The PDK used here is ASAP7 with modified .lib files: the timing, capacitance and power values were changed, while the .lef, .gds and wire RC files are unchanged. All results below are for the modified .lib, and differ from what the original PDK gives.

**src/rtl/aes_pkcs7_padder.sv**
```systemverilog
`default_nettype none
// ============================================================================
// Module   : aes_pkcs7_padder
// Purpose  : Streaming PKCS#7 padder feeding the AES block engine. Replaces
//            unused tail bytes of the final message word with pad bytes,
//            appends a full pad block when the final word is completely
//            full, and presents full 128-bit blocks through a single
//            registered valid/ready output stage.
// Revision : 1.0 - initial release
// ============================================================================
module aes_pkcs7_padder #(
   parameter int CNT_W = 16
) (
   input  logic             clk,
   input  logic             rst,
   input  logic             msg_in_valid,
   input  logic [127:0]     msg_in_data,
   input  logic             msg_in_sop,
   input  logic             msg_in_eop,
   input  logic [6:0]       msg_in_empty,
   output logic             msg_in_ready,
   output logic             blk_out_valid,
   output logic [127:0]     blk_out_data,
   output logic             blk_out_sop,
   output logic             blk_out_eop,
   input  logic             blk_out_ready,
   output logic [CNT_W-1:0] msg_cnt,
   output logic             proto_err
);

   typedef enum logic [1:0] {
      ST_IDLE = 2'd0,
      ST_BODY = 2'd1,
      ST_PAD  = 2'd2
   } state_t;

   localparam logic [127:0] FULL_PAD_BLOCK = {16{8'h10}};

   state_t             state_q;
   logic               valid_q;
   logic [127:0]       data_q;
   logic               sop_q;
   logic               eop_q;
   logic [CNT_W-1:0]   msg_cnt_q;
   logic               proto_err_q;

   logic               out_free;
   logic               accept;
   logic               out_hs;
   logic [4:0]         pad_len;
   logic [127:0]       padded_data;

   // The output register may load when it is empty or being drained this cycle.
   assign out_free     = ~valid_q | blk_out_ready;
   assign msg_in_ready = out_free & (state_q != ST_PAD);
   assign accept       = msg_in_valid & msg_in_ready;
   assign out_hs       = valid_q & blk_out_ready;

   assign blk_out_valid = valid_q;
   assign blk_out_data  = data_q;
   assign blk_out_sop   = sop_q;
   assign blk_out_eop   = eop_q;
   assign msg_cnt       = msg_cnt_q;
   assign proto_err     = proto_err_q;

   // Clamp empty to one block and overwrite the low pad_len bytes with pad_len.
   always_comb begin
      pad_len     = (msg_in_empty >= 7'd16) ? 5'd16 : msg_in_empty[4:0];
      padded_data = msg_in_data;
      for (int i = 0; i < 16; i++) begin
         if (5'(i) < pad_len) begin
            padded_data[8*i +: 8] = {3'b000, pad_len};
         end
      end
   end

   // Framing state machine, registered output stage, message counter and error flag.
   always_ff @(posedge clk) begin
      if (rst) begin
         state_q     <= ST_IDLE;
         valid_q     <= 1'b0;
         data_q      <= '0;
         sop_q       <= 1'b0;
         eop_q       <= 1'b0;
         msg_cnt_q   <= '0;
         proto_err_q <= 1'b0;
      end else begin
         if (out_hs && eop_q) begin
            msg_cnt_q <= msg_cnt_q + {{(CNT_W-1){1'b0}}, 1'b1};
         end

         if (state_q == ST_PAD) begin
            // The owed pad block waits until the final word has been taken.
            if (out_free) begin
               valid_q <= 1'b1;
               data_q  <= FULL_PAD_BLOCK;
               sop_q   <= 1'b0;
               eop_q   <= 1'b1;
               state_q <= ST_IDLE;
            end
         end else if (accept) begin
            if ((state_q == ST_IDLE) && !msg_in_sop) begin
               // Orphan beat outside a message: swallow it and flag it.
               proto_err_q <= 1'b1;
               valid_q     <= 1'b0;
            end else begin
               // A sop inside a message is flagged but the beat continues the message.
               if ((state_q == ST_BODY) && msg_in_sop) begin
                  proto_err_q <= 1'b1;
               end
               valid_q <= 1'b1;
               sop_q   <= msg_in_sop;
               if (!msg_in_eop) begin
                  data_q  <= msg_in_data;
                  eop_q   <= 1'b0;
                  state_q <= ST_BODY;
               end else if (pad_len == 5'd0) begin
                  data_q  <= msg_in_data;
                  eop_q   <= 1'b0;
                  state_q <= ST_PAD;
               end else begin
                  data_q  <= padded_data;
                  eop_q   <= 1'b1;
                  state_q <= ST_IDLE;
               end
            end
         end else if (out_free) begin
            valid_q <= 1'b0;
         end
      end
   end

endmodule
`default_nettype wire
```
**config.mk**
```make
export PLATFORM = asap7
export DESIGN_NAME = aes_pkcs7_padder
export DESIGN_NICKNAME = d
export VERILOG_FILES = /design/src/rtl/aes_pkcs7_padder.sv
export SDC_FILE = /design/constraint.sdc
export NUM_CORES = 1
export LEC_CHECK = 0
export ABC_AREA = 1
export BC_NLDM_LIB_FILES = /design/modified/asap7sc7p5t_AO_RVT_FF_nldm_211120.lib /design/modified/asap7sc7p5t_INVBUF_RVT_FF_nldm_220122.lib /design/modified/asap7sc7p5t_OA_RVT_FF_nldm_211120.lib /design/modified/asap7sc7p5t_SIMPLE_RVT_FF_nldm_211120.lib /design/modified/asap7sc7p5t_SEQ_RVT_FF_nldm_220123.lib
export BUFFER_PORTS_ARGS = -buffer_cell BUFx2_ASAP7_75t_R
export CAP_MARGIN = 0
export CORE_MARGIN = 1
export CORE_UTILIZATION = 52
export CORNER = BC
export CTS_BUF_LIST = BUFx16f_ASAP7_75t_R
export CTS_CLUSTER_DIAMETER = 20
export DETAILED_ROUTE_END_ITERATION = 6
export GPL_TIMING_DRIVEN = 1
export PLACE_DENSITY = 0.82
export SLEW_MARGIN = 20
export SYNTH_ARGS = -nofsm -noshare
export SYNTH_HDL_FRONTEND = slang
export SYNTH_SLANG_ARGS = --single-unit
```
**constraint.sdc**
```tcl
# times in ps, capacitances in fF
create_clock -name clk -period 170 [get_ports clk]
set_clock_uncertainty 10 [all_clocks]
set_input_delay 8.5 -clock clk [delete_from_list [all_inputs] [get_ports clk]]
set_output_delay 8.5 -clock clk [all_outputs]
set_load 1 [all_outputs]
```
**asap7_excerpts/config.mk**
```make
# Excerpt of asap7/config.mk
# A value set with ?= is a default, which the design's own settings replace.
export DONT_USE_CELLS          = *x1p*_ASAP7* *xp*_ASAP7*
export DONT_USE_CELLS          += SDF* ICG*
export PLACE_DENSITY ?= 0.60
export MIN_ROUTING_LAYER       ?= M2
export MIN_CLK_ROUTING_LAYER   ?= M4
export MAX_ROUTING_LAYER       ?= M7
```
**asap7_excerpts/tech.lef**
```lef
# Excerpt of asap7/lef/asap7_tech_1x_201209.lef
LAYER M2
  TYPE ROUTING ;
  DIRECTION HORIZONTAL ;
  WIDTH 0.018 ;
  PITCH 0.045 0.036 ;
END M2
LAYER M3
  TYPE ROUTING ;
  DIRECTION VERTICAL ;
  PITCH 0.036 ;
  WIDTH 0.018 ;
END M3
LAYER M4
  TYPE ROUTING ;
  DIRECTION HORIZONTAL ;
  PITCH 0.048 ;
  WIDTH 0.024 ;
END M4
LAYER M5
  TYPE ROUTING ;
  DIRECTION VERTICAL ;
  PITCH 0.048 ;
  WIDTH 0.024 ;
END M5
LAYER M6
  TYPE ROUTING ;
  DIRECTION HORIZONTAL ;
  PITCH 0.064 ;
  WIDTH 0.032 ;
END M6
LAYER M7
  TYPE ROUTING ;
  DIRECTION VERTICAL ;
  PITCH 0.064 ;
  WIDTH 0.032 ;
  TYPE ROUTING ;
  DIRECTION VERTICAL ;
END M7
# Excerpt of asap7/lef/asap7sc7p5t_28_R_1x_220121a.lef
SITE asap7sc7p5t
  CLASS CORE ;
  SIZE 0.054 BY 0.270 ;
END asap7sc7p5t
```
**asap7_excerpts/setRC.tcl**
```tcl
# Excerpt of asap7/setRC.tcl
# Resistance in kohm and capacitance in fF, per um of wire. Final timing uses extracted values instead.
set_layer_rc -layer M2 -resistance 4.62311E-02 -capacitance 1.84542E-01
set_layer_rc -layer M3 -resistance 3.63251E-02 -capacitance 1.53955E-01
set_layer_rc -layer M4 -resistance 2.03083E-02 -capacitance 1.89434E-01
set_layer_rc -layer M5 -resistance 1.93005E-02 -capacitance 1.71593E-01
set_layer_rc -layer M6 -resistance 1.18619E-02 -capacitance 1.76146E-01
set_layer_rc -layer M7 -resistance 1.25311E-02 -capacitance 1.47030E-01
set_wire_rc -signal -resistance 3.23151E-02 -capacitance 1.73323E-01
set_wire_rc -clock -resistance 5.13971E-02 -capacitance 1.44549E-01
```
**asap7_excerpts/modified/cells.lib**
```liberty
/* modified .lib: these are not the original PDK's values */
/* An excerpt, not the whole library; the values are the modified ones that the flow read. It holds,
   for a selection of cell families, the type with the most instances after synthesis. It also
   covers part of the worst setup path after synthesis. Delay tables are given for some arcs of that
   path, cut to the rows and columns near its slews and loads. Of an arc's conditions, only those
   that set its delay on the path are kept. The other tables are samples, cut to their first index
   points. Units and nominal conditions, the same in each file, are given once. Everything else is
   left out. */
/* /design/modified/asap7sc7p5t_AO_RVT_FF_nldm_211120.lib (modified) */
library (asap7sc7p5t_AO_RVT_FF_nldm_211120) {
  delay_model : table_lookup;
  capacitive_load_unit (1,ff);
  leakage_power_unit : "1pW";
  time_unit : "1ps";
  voltage_unit : "1V";
  nom_voltage : 0.77;
  lu_table_template (delay_template_7x7_x1) {
    variable_1 : input_net_transition;
    variable_2 : total_output_net_capacitance;
  }
  cell (AO21x1_ASAP7_75t_R) {
    area : 0.08748;
    leakage_power () {
      value : 74.6337;
    }
    pin (Y) {
      direction : output;
      function : "(A1 * A2) + (B)";
      timing () {
        related_pin : "B";
        timing_sense : positive_unate;
        timing_type : combinational;
        when : "(!A1 * A2)";
        cell_rise (delay_template_7x7_x1) {
          index_1 ("5, 10, 20");
          index_2 ("0.72, 1.44, 2.88");
          values ( \
            "5.58522, 6.73796, 8.85362", \
            "6.38917, 7.52674, 9.64904", \
            "7.53478, 8.69589, 10.8394" \
          );
        }
      }
    }
    pin (A1) {
      direction : input;
      capacitance : 0.688209;
    }
    pin (A2) {
      direction : input;
      capacitance : 0.703932;
    }
    pin (B) {
      direction : input;
      capacitance : 0.704254;
    }
  }
}
/* /design/modified/asap7sc7p5t_INVBUF_RVT_FF_nldm_220122.lib (modified) */
library (asap7sc7p5t_INVBUF_RVT_FF_nldm_211120) {
  lu_table_template (delay_template_7x7_x1) {
    variable_1 : input_net_transition;
    variable_2 : total_output_net_capacitance;
  }
  power_lut_template (power_template_7x7_x1) {
    variable_1 : input_transition_time;
    variable_2 : total_output_net_capacitance;
  }
  cell (BUFx2_ASAP7_75t_R) {
    area : 0.0729;
    leakage_power () {
      value : 49.5778;
    }
    pin (Y) {
      direction : output;
      function : "A";
    }
    pin (A) {
      direction : input;
      capacitance : 0.605894;
    }
  }
  cell (BUFx6f_ASAP7_75t_R) {
    area : 0.1458;
    pin (Y) {
      direction : output;
      function : "A";
      timing () {
        related_pin : "A";
        timing_sense : positive_unate;
        timing_type : combinational;
        cell_rise (delay_template_7x7_x1) {
          index_1 ("5, 10");
          index_2 ("5.76, 11.52");
          values ( \
            "7.5982, 9.33132", \
            "8.52273, 10.2408" \
          );
        }
      }
    }
    pin (A) {
      direction : input;
      capacitance : 1.39982;
    }
  }
  cell (INVx1_ASAP7_75t_R) {
    area : 0.04374;
    leakage_power () {
      value : 16.3081;
    }
    pin (Y) {
      direction : output;
      function : "!A";
      timing () {
        related_pin : "A";
        timing_sense : negative_unate;
        timing_type : combinational;
        cell_fall (delay_template_7x7_x1) {
          index_1 ("20, 40");
          index_2 ("0.72, 1.44");
          values ( \
            "4.68808, 6.40093", \
            "5.89114, 8.20052" \
          );
        }
      }
      internal_power () {
        related_pin : "A";
        rise_power (power_template_7x7_x1) {
          index_1 ("5, 10, 20");
          index_2 ("0.72, 1.44, 2.88");
          values ( \
            "0.113963, 0.117372, 0.120168", \
            "0.109727, 0.111778, 0.113854", \
            "0.111207, 0.112008, 0.112677" \
          );
        }
      }
    }
    pin (A) {
      direction : input;
      capacitance : 0.854645;
    }
  }
}
/* /design/modified/asap7sc7p5t_OA_RVT_FF_nldm_211120.lib (modified) */
library (asap7sc7p5t_OA_RVT_FF_nldm_211120) {
  lu_table_template (delay_template_7x7_x1) {
    variable_1 : input_net_transition;
    variable_2 : total_output_net_capacitance;
  }
  cell (OA21x2_ASAP7_75t_R) {
    area : 0.10206;
    leakage_power () {
      value : 78.1394;
    }
    pin (Y) {
      direction : output;
      function : "(A1 * B) + (A2 * B)";
      timing () {
        related_pin : "A1";
        timing_sense : positive_unate;
        timing_type : combinational;
        cell_rise (delay_template_7x7_x1) {
          index_1 ("5, 10, 20");
          index_2 ("1.44, 2.88");
          values ( \
            "12.3085, 14.3", \
            "13.4586, 15.4506", \
            "15.6636, 17.6351" \
          );
        }
      }
    }
    pin (A1) {
      direction : input;
      capacitance : 0.618357;
    }
    pin (A2) {
      direction : input;
      capacitance : 0.64849;
    }
    pin (B) {
      direction : input;
      capacitance : 0.636321;
    }
  }
}
/* /design/modified/asap7sc7p5t_SIMPLE_RVT_FF_nldm_211120.lib (modified) */
library (asap7sc7p5t_SIMPLE_RVT_FF_nldm_250407) {
  lu_table_template (delay_template_7x7) {
    variable_1 : input_net_transition;
    variable_2 : total_output_net_capacitance;
  }
  power_lut_template (power_template_7x7) {
    variable_1 : input_transition_time;
    variable_2 : total_output_net_capacitance;
  }
  cell (AND2x2_ASAP7_75t_R) {
    area : 0.08748;
    cell_leakage_power : 62.1449;
    leakage_power () {
      value : 62.1449;
    }
    pin (Y) {
      direction : output;
      function : "(A * B)";
    }
    pin (A) {
      direction : input;
      capacitance : 0.735185;
    }
    pin (B) {
      direction : input;
      capacitance : 0.750114;
    }
  }
  cell (AND3x2_ASAP7_75t_R) {
    area : 0.10206;
    pin (Y) {
      direction : output;
      function : "(A * B * C)";
      timing () {
        related_pin : "A";
        timing_sense : positive_unate;
        timing_type : combinational;
        cell_rise (delay_template_7x7) {
          index_1 ("5, 10");
          index_2 ("1.44, 2.88");
          values ( \
            "13.2598, 15.2216", \
            "14.1262, 16.0882" \
          );
        }
      }
    }
    pin (A) {
      direction : input;
      capacitance : 0.850364;
    }
    pin (B) {
      direction : input;
      capacitance : 0.796036;
    }
    pin (C) {
      direction : input;
      capacitance : 0.839173;
    }
  }
  cell (NAND2x1_ASAP7_75t_R) {
    area : 0.08748;
    cell_leakage_power : 56.2276;
    leakage_power () {
      value : 56.2276;
    }
    pin (Y) {
      direction : output;
      function : "(!A) + (!B)";
    }
    pin (A) {
      direction : input;
      capacitance : 1.12214;
    }
    pin (B) {
      direction : input;
      capacitance : 1.12377;
    }
  }
  cell (NAND2x2_ASAP7_75t_R) {
    area : 0.1458;
    pin (Y) {
      direction : output;
      function : "(!A) + (!B)";
      timing () {
        related_pin : "A";
        timing_sense : negative_unate;
        timing_type : combinational;
        cell_rise (delay_template_7x7) {
          index_1 ("5, 10, 20");
          index_2 ("2.88, 5.76, 11.52, 23.04");
          values ( \
            "7.7759, 10.909, 17.0693, 29.3011", \
            "9.1028, 12.2559, 18.435, 30.6825", \
            "11.7239, 15.0135, 21.212, 33.4831" \
          );
        }
      }
    }
    pin (A) {
      direction : input;
      capacitance : 2.18305;
    }
    pin (B) {
      direction : input;
      capacitance : 2.31063;
    }
  }
  cell (NOR2x1_ASAP7_75t_R) {
    area : 0.08748;
    cell_leakage_power : 49.5427;
    leakage_power () {
      value : 49.5427;
    }
    pin (Y) {
      direction : output;
      function : "(!A * !B)";
      internal_power () {
        related_pin : "B";
        rise_power (power_template_7x7) {
          index_1 ("5, 10, 20");
          index_2 ("0.72, 1.44, 2.88");
          values ( \
            "0.658538, 0.673757, 0.685997", \
            "0.641617, 0.654238, 0.670871", \
            "0.638627, 0.645031, 0.655638" \
          );
        }
      }
    }
    pin (A) {
      direction : input;
      capacitance : 1.5579;
    }
    pin (B) {
      direction : input;
      capacitance : 1.57899;
    }
  }
  cell (NOR2x2_ASAP7_75t_R) {
    area : 0.1458;
    pin (Y) {
      direction : output;
      function : "(!A * !B)";
      timing () {
        related_pin : "B";
        timing_sense : negative_unate;
        timing_type : combinational;
        cell_fall (delay_template_7x7) {
          index_1 ("20, 40");
          index_2 ("5.76, 11.52");
          values ( \
            "8.66074, 12.4734", \
            "11.0731, 15.798" \
          );
        }
      }
    }
    pin (A) {
      direction : input;
      capacitance : 3.01488;
    }
    pin (B) {
      direction : input;
      capacitance : 3.18401;
    }
  }
  cell (OR3x1_ASAP7_75t_R) {
    area : 0.08748;
    pin (Y) {
      direction : output;
      function : "(A) + (B) + (C)";
      timing () {
        related_pin : "A";
        timing_sense : positive_unate;
        timing_type : combinational;
        cell_fall (delay_template_7x7) {
          index_1 ("5, 10, 20");
          index_2 ("0.72, 1.44");
          values ( \
            "15.1192, 17.2733", \
            "16.1537, 18.2997", \
            "18.5464, 20.6906" \
          );
        }
      }
    }
    pin (A) {
      direction : input;
      capacitance : 0.679843;
    }
    pin (B) {
      direction : input;
      capacitance : 0.637714;
    }
    pin (C) {
      direction : input;
      capacitance : 0.672119;
    }
  }
  cell (OR4x1_ASAP7_75t_R) {
    area : 0.10206;
    cell_leakage_power : 71.0217;
    leakage_power () {
      value : 71.0217;
    }
    pin (Y) {
      direction : output;
      function : "(A) + (B) + (C) + (D)";
    }
    pin (A) {
      direction : input;
      capacitance : 0.683207;
    }
    pin (B) {
      direction : input;
      capacitance : 0.638191;
    }
    pin (C) {
      direction : input;
      capacitance : 0.636827;
    }
    pin (D) {
      direction : input;
      capacitance : 0.655661;
    }
  }
}
/* /design/modified/asap7sc7p5t_SEQ_RVT_FF_nldm_220123.lib (modified) */
library (asap7sc7p5t_SEQ_RVT_FF_nldm_220123) {
  lu_table_template (delay_template_7x7) {
    variable_1 : input_net_transition;
    variable_2 : total_output_net_capacitance;
  }
  power_lut_template (passive_power_template_7x1) {
    variable_1 : input_transition_time;
  }
  cell (DFFHQNx1_ASAP7_75t_R) {
    area : 0.2916;
    leakage_power () {
      value : 110.01;
    }
    pin (QN) {
      direction : output;
      function : "IQN";
      timing () {
        related_pin : "CLK";
        timing_sense : non_unate;
        timing_type : rising_edge;
        cell_rise (delay_template_7x7) {
          index_1 ("5, 10, 20");
          index_2 ("2.88, 5.76, 11.52");
          values ( \
            "23.3931, 28.4072, 37.1843", \
            "24.2397, 29.2651, 38.0494", \
            "25.6689, 30.6838, 39.4602" \
          );
        }
      }
    }
    pin (CLK) {
      direction : input;
      capacitance : 0.741254;
      internal_power () {
        when : "(!D * !QN)";
        fall_power (passive_power_template_7x1) {
          index_1 ("5, 10");
          values ( \
            "0.576651, 0.571996" \
          );
        }
      }
    }
    pin (D) {
      direction : input;
      capacitance : 0.882317;
    }
    ff (IQN,IQNN) {
      clocked_on : "CLK";
      next_state : "!D";
    }
  }
}
```
(results with the modified .lib)
The excerpt's cells in the synthesized netlist
Cells by type: INVx1 (number 197, total area 8.617 µm²); DFFHQNx1 (number 150, total area 43.740 µm²); NOR2x1 (number 96, total area 8.398 µm²); AO21x1 (number 69, total area 6.036 µm²); NAND2x1 (number 69, total area 6.036 µm²); AND2x2 (number 51, total area 4.461 µm²); OA21x2 (number 35, total area 3.572 µm²); BUFx2 (number 27, total area 1.968 µm²); NOR2x2 (number 8, total area 1.166 µm²); AND3x2 (number 7, total area 0.714 µm²); NAND2x2 (number 5, total area 0.729 µm²); BUFx6f (number 3, total area 0.437 µm²); OR4x1 (number 2, total area 0.204 µm²); OR3x1 (number 1, total area 0.087 µm²); types not in the excerpt (21) (number 200, total area 24.713 µm²); all cells (number 920, total area 110.881 µm²).

Worst setup path after synthesis, arc by arc
OpenSTA, ideal clock, no wires.

Path kind: reg-to-reg. Clock arrival at the launching flip-flop: 0.0 ps.

Arc by arc: DFFHQNx1 (pins CLK->QN, edge in and out rise->rise, input slew 0.0 ps, fanout 4, load capacitance 6.07 fF, arc delay 28.0 ps); INVx1 (pins A->Y, edge in and out rise->fall, input slew 24.1 ps, fanout 1, load capacitance 0.68 fF, arc delay 4.8 ps); OR3x1 (pins A->Y, edge in and out fall->fall, input slew 5.7 ps, fanout 1, load capacitance 0.73 fF, arc delay 15.3 ps); BUFx3 (pins A->Y, edge in and out fall->fall, input slew 7.2 ps, fanout 8, load capacitance 7.51 fF, arc delay 11.0 ps); NAND2x2 (pins A->Y, edge in and out fall->rise, input slew 9.2 ps, fanout 6, load capacitance 8.17 fF, arc delay 14.6 ps); NOR2x2 (pins B->Y, edge in and out rise->fall, input slew 23.8 ps, fanout 9, load capacitance 10.54 fF, arc delay 12.4 ps); INVx2 (pins A->Y, edge in and out fall->rise, input slew 17.6 ps, fanout 2, load capacitance 2.10 fF, arc delay 5.7 ps); BUFx6f (pins A->Y, edge in and out rise->rise, input slew 6.8 ps, fanout 10, load capacitance 6.82 fF, arc delay 8.2 ps); AO21x1 (pins B->Y, edge in and out rise->rise, input slew 6.0 ps, fanout 1, load capacitance 0.85 fF, arc delay 6.0 ps); AND3x2 (pins A->Y, edge in and out rise->rise, input slew 4.8 ps, fanout 1, load capacitance 0.88 fF, arc delay 12.5 ps).

Arrival: 118.6 ps. Data required time: 151.8 ps. Slack: 33.2 ps.

(results with the modified .lib)
==> impl_results.md <==
- Area of the multi-input gates: approximately 55 sq um
- Bufs on Longest Clock Path: 2
- Logic pwr share: 22.9%
- Sw Share: 35.3%
- #FFs+latches synth: 150
- Top area cells in the synthesized netlist: DFFHQNx1 (39%), INVx1 (7.8%), NOR2x1 (7.6%), AOI21x1 (6.2%), AO21x1 (5.4%)
- Hold Crit Class: primary input to flop
- F_max: 6310 MHz
- Global Route M4 Usage: 6.50%
- Vias in the first global route: 10,400
- Commonest non-fill, non-tap cells in the layout: BUFx2 (689), INVx1 (197), DFFHQNx1 (150)
- Crit-path cells: NOR2x2, NOR2x2, AND2x4, AO21x1, INVx3, BUFx6f, AOI221x1, BUFx2, NOR2x1, BUFx2
- Via-per-instance ratio: 6.80
- Root Buffer: BUFx16f
- Crit-path leading delay family: buffers and inverters
- Reg clk slew, reported paths: 7 ps
- Vias: 11,700
- Syn. warnings: 1
- GRT busiest layer: M3
- Placement Setup Slack: 26.7 ps
- DIE HEIGHT: 16.6 um
- Global-route wire length before repair: 5510 um
- Total track usage: 15.8%
- Lkg Pwr: approximately 75 nW
- Final setup fails: 0
- Nature of the critical path endpoint: flop
- Hold Slack: 2.10 ps
- # placed instances: 1,291
- Cells after synthesis: between 900 and 1,000
- Hold Vio Cnt, Final: 0
- Fin crit period: between 150 and 200 ps
- CTS Buf Count: 17
- Slew @ Worst Pin: 108 ps
- Critical path's largest stage delay: 29 ps
- TritonCTS clock tree: built
- I/O pin count: between 200 and 300
- Post-synthesis average cell area: 0.121 sq um
- Max-cap viol count: 0
- Req. time, crit path: 182 ps
- Max VDD drop: 0.0135 V
- First DRT Iteration DRCs: ~210
- Die Span X: 16.6 um
- Cell variety after synth: 35
- Buf/Inv on CP: 4
- Post-CTS Resized: 0
- Drt pass-1 iters: 4
- Slew Limit Fails: 0
- Final setup margin: 11.5 ps
- M3 Use GR: about 33%
- CP max FO: 24
- Port bufs: ~290
- Worst skew pair latency: 29 ps
- RSZ-0062 raised after global routing: no
- Crit-path slowest cell: DFFHQNx1
- Antenna viol nets, final: 0
- Internal Pwr Total: about 2.5 mW
- Post-CTS Setup Repair Bufs: 0
- Full die area: 276 sq um
- Area Overhead vs Synth: 53.7%
- Total gr overflow: 0
- Top cell type by total area after synthesis: DFFHQNx1
- Routed WL: 3990 um
- CP Launch Point: state_q[1]
- Detail Placement HPWL: 2330 um
- Critical path type: flop to flop
- CTS H-tree depth: 4
- Largest net degree at the start of global routing: between 50 and 60
- Async set-reset flop share out of synthesis: 0%
- # DRC: 0
- Post-DR wirelength/cell: 2.31 um
- M2 usage in global routing: 31.1%
- Sequential fraction of the synthesis area: around two fifths
- Fin Setup TNS: 0 ps
- WP data arrival: between 150 and 200 ps
- Area share of the leading cell type in the synthesized netlist: 39.4%
- Ant. Diodes: 0
- PwrDens: 23,100 mW/mm^2
- Worst relative slew slack: 66.2%
- Status: finished clean
- Period utilization: 93.2%
- Netlist Area Pre-Place: 111 sq um
- CTS Sinks: 150
- RePlAce Congestion: 0.600
- Most common cell after layout, fill and taps aside: BUFx2
- FF+latch area: 43.7 sq um
- Primary FF master, synth: DFFHQNx1
- Row count: 53
- Power Total: a little under 4 mW
- Mapped Nets: 1,061
- # fillers: 723
- Cell Count, Final, Fillers Out: 1,723
- Min-delay src: msg_in_data[14]
- Reg-to-Reg Start: state_q[1]
- Element type at the critical path start: flop
- Cts hold-fix bufs: 267
- Layout cell share with drive strength beyond 1: a little over half
- Initial Util: 53.3%
- Sw power: 1.39 mW
- Nets@finish: ~1,700
- CORE AREA: 208 sq um
- Reg power frac: 29.8%
- Clk network pwr share: 47.3%
## power by group through the flow
stage	Combinational [mW]	Sequential (mW)	Clock (mW)
CTS	0.798	1.17	1.85
global placement	0.658	1.19	0
global route	0.925	1.17	1.89
detailed placement	0.661	1.19	0
floorplan	0.458	1.19	0
finish	0.900	1.17	1.86
## state kept, by name (all words and copies together) (netlist names)
signal	flops
blk_out_data	128
msg_cnt	16
state_q	2
blk_out_eop	1
blk_out_sop	1
blk_out_valid	1
proto_err	1
## final timing paths
path / endpoint / slack [ps] / depth (start not counted)
setup / recovery: blk_out_data[105] / 12 / 10
hold / removal: blk_out_data[14] / 2 / 5
setup reg to reg: blk_out_data[105] / 12 / 10
hold reg to reg: msg_cnt[12] / 12 / 1
## cell usage after synthesis (5+ instances only)
cell type,count
AND2x2,51
AND3x1,23
AND3x2,7
AO21x1,69
AO32x1,28
AOI21x1,59
AOI221x1,8
AOI22x1,32
BUFx2,27
BUFx3,13
DFFHQNx1,150
INVx1,197
NAND2x1,69
NAND2x2,5
NAND3x1,9
NOR2x1,96
NOR2x2,8
OA21x2,35
## kinds of logic (layout without fill, tap and decap cells)
logic type	after synthesis	after routing	share of synthesized area [%]
compound gates	247	247	25.7
buf+inv	245	942	11.3
simple gates	278	278	23.6
flops	150	150	39.4
## metal layers
layer,vias up,routed length (um)
M1,4308,-
M2,5932,1140
M3,1182,1990
M4,290,568
M5,0,286
M6,0,0
M7,-,0
## stage by stage
step | util, % | cell area [sq um]
after global placement | 64.3 | 134
after floorplan | - | 111
after detailed placement | 64.3 | 134
final | 82.0 | 170
after CTS | 77.3 | 161
after global routing | 82.0 | 170
## area by class of cell
cell class	instances	share of cell area, %
clock buffer	18	3.39
clock inverter	14	1.07
inverter	201	5.21
multi-input combinational	525	32.0
sequential	150	25.7
tap	106	1.81
timing repair buffer	709	30.8
## tightest hold or removal path, stage by stage
cell    delay [ps]
BUFx2            6
BUFx2            7
BUFx2            7
AO32x1           8
AND2x2           9
No activity file was read; power rests on OpenSTA's default activity.
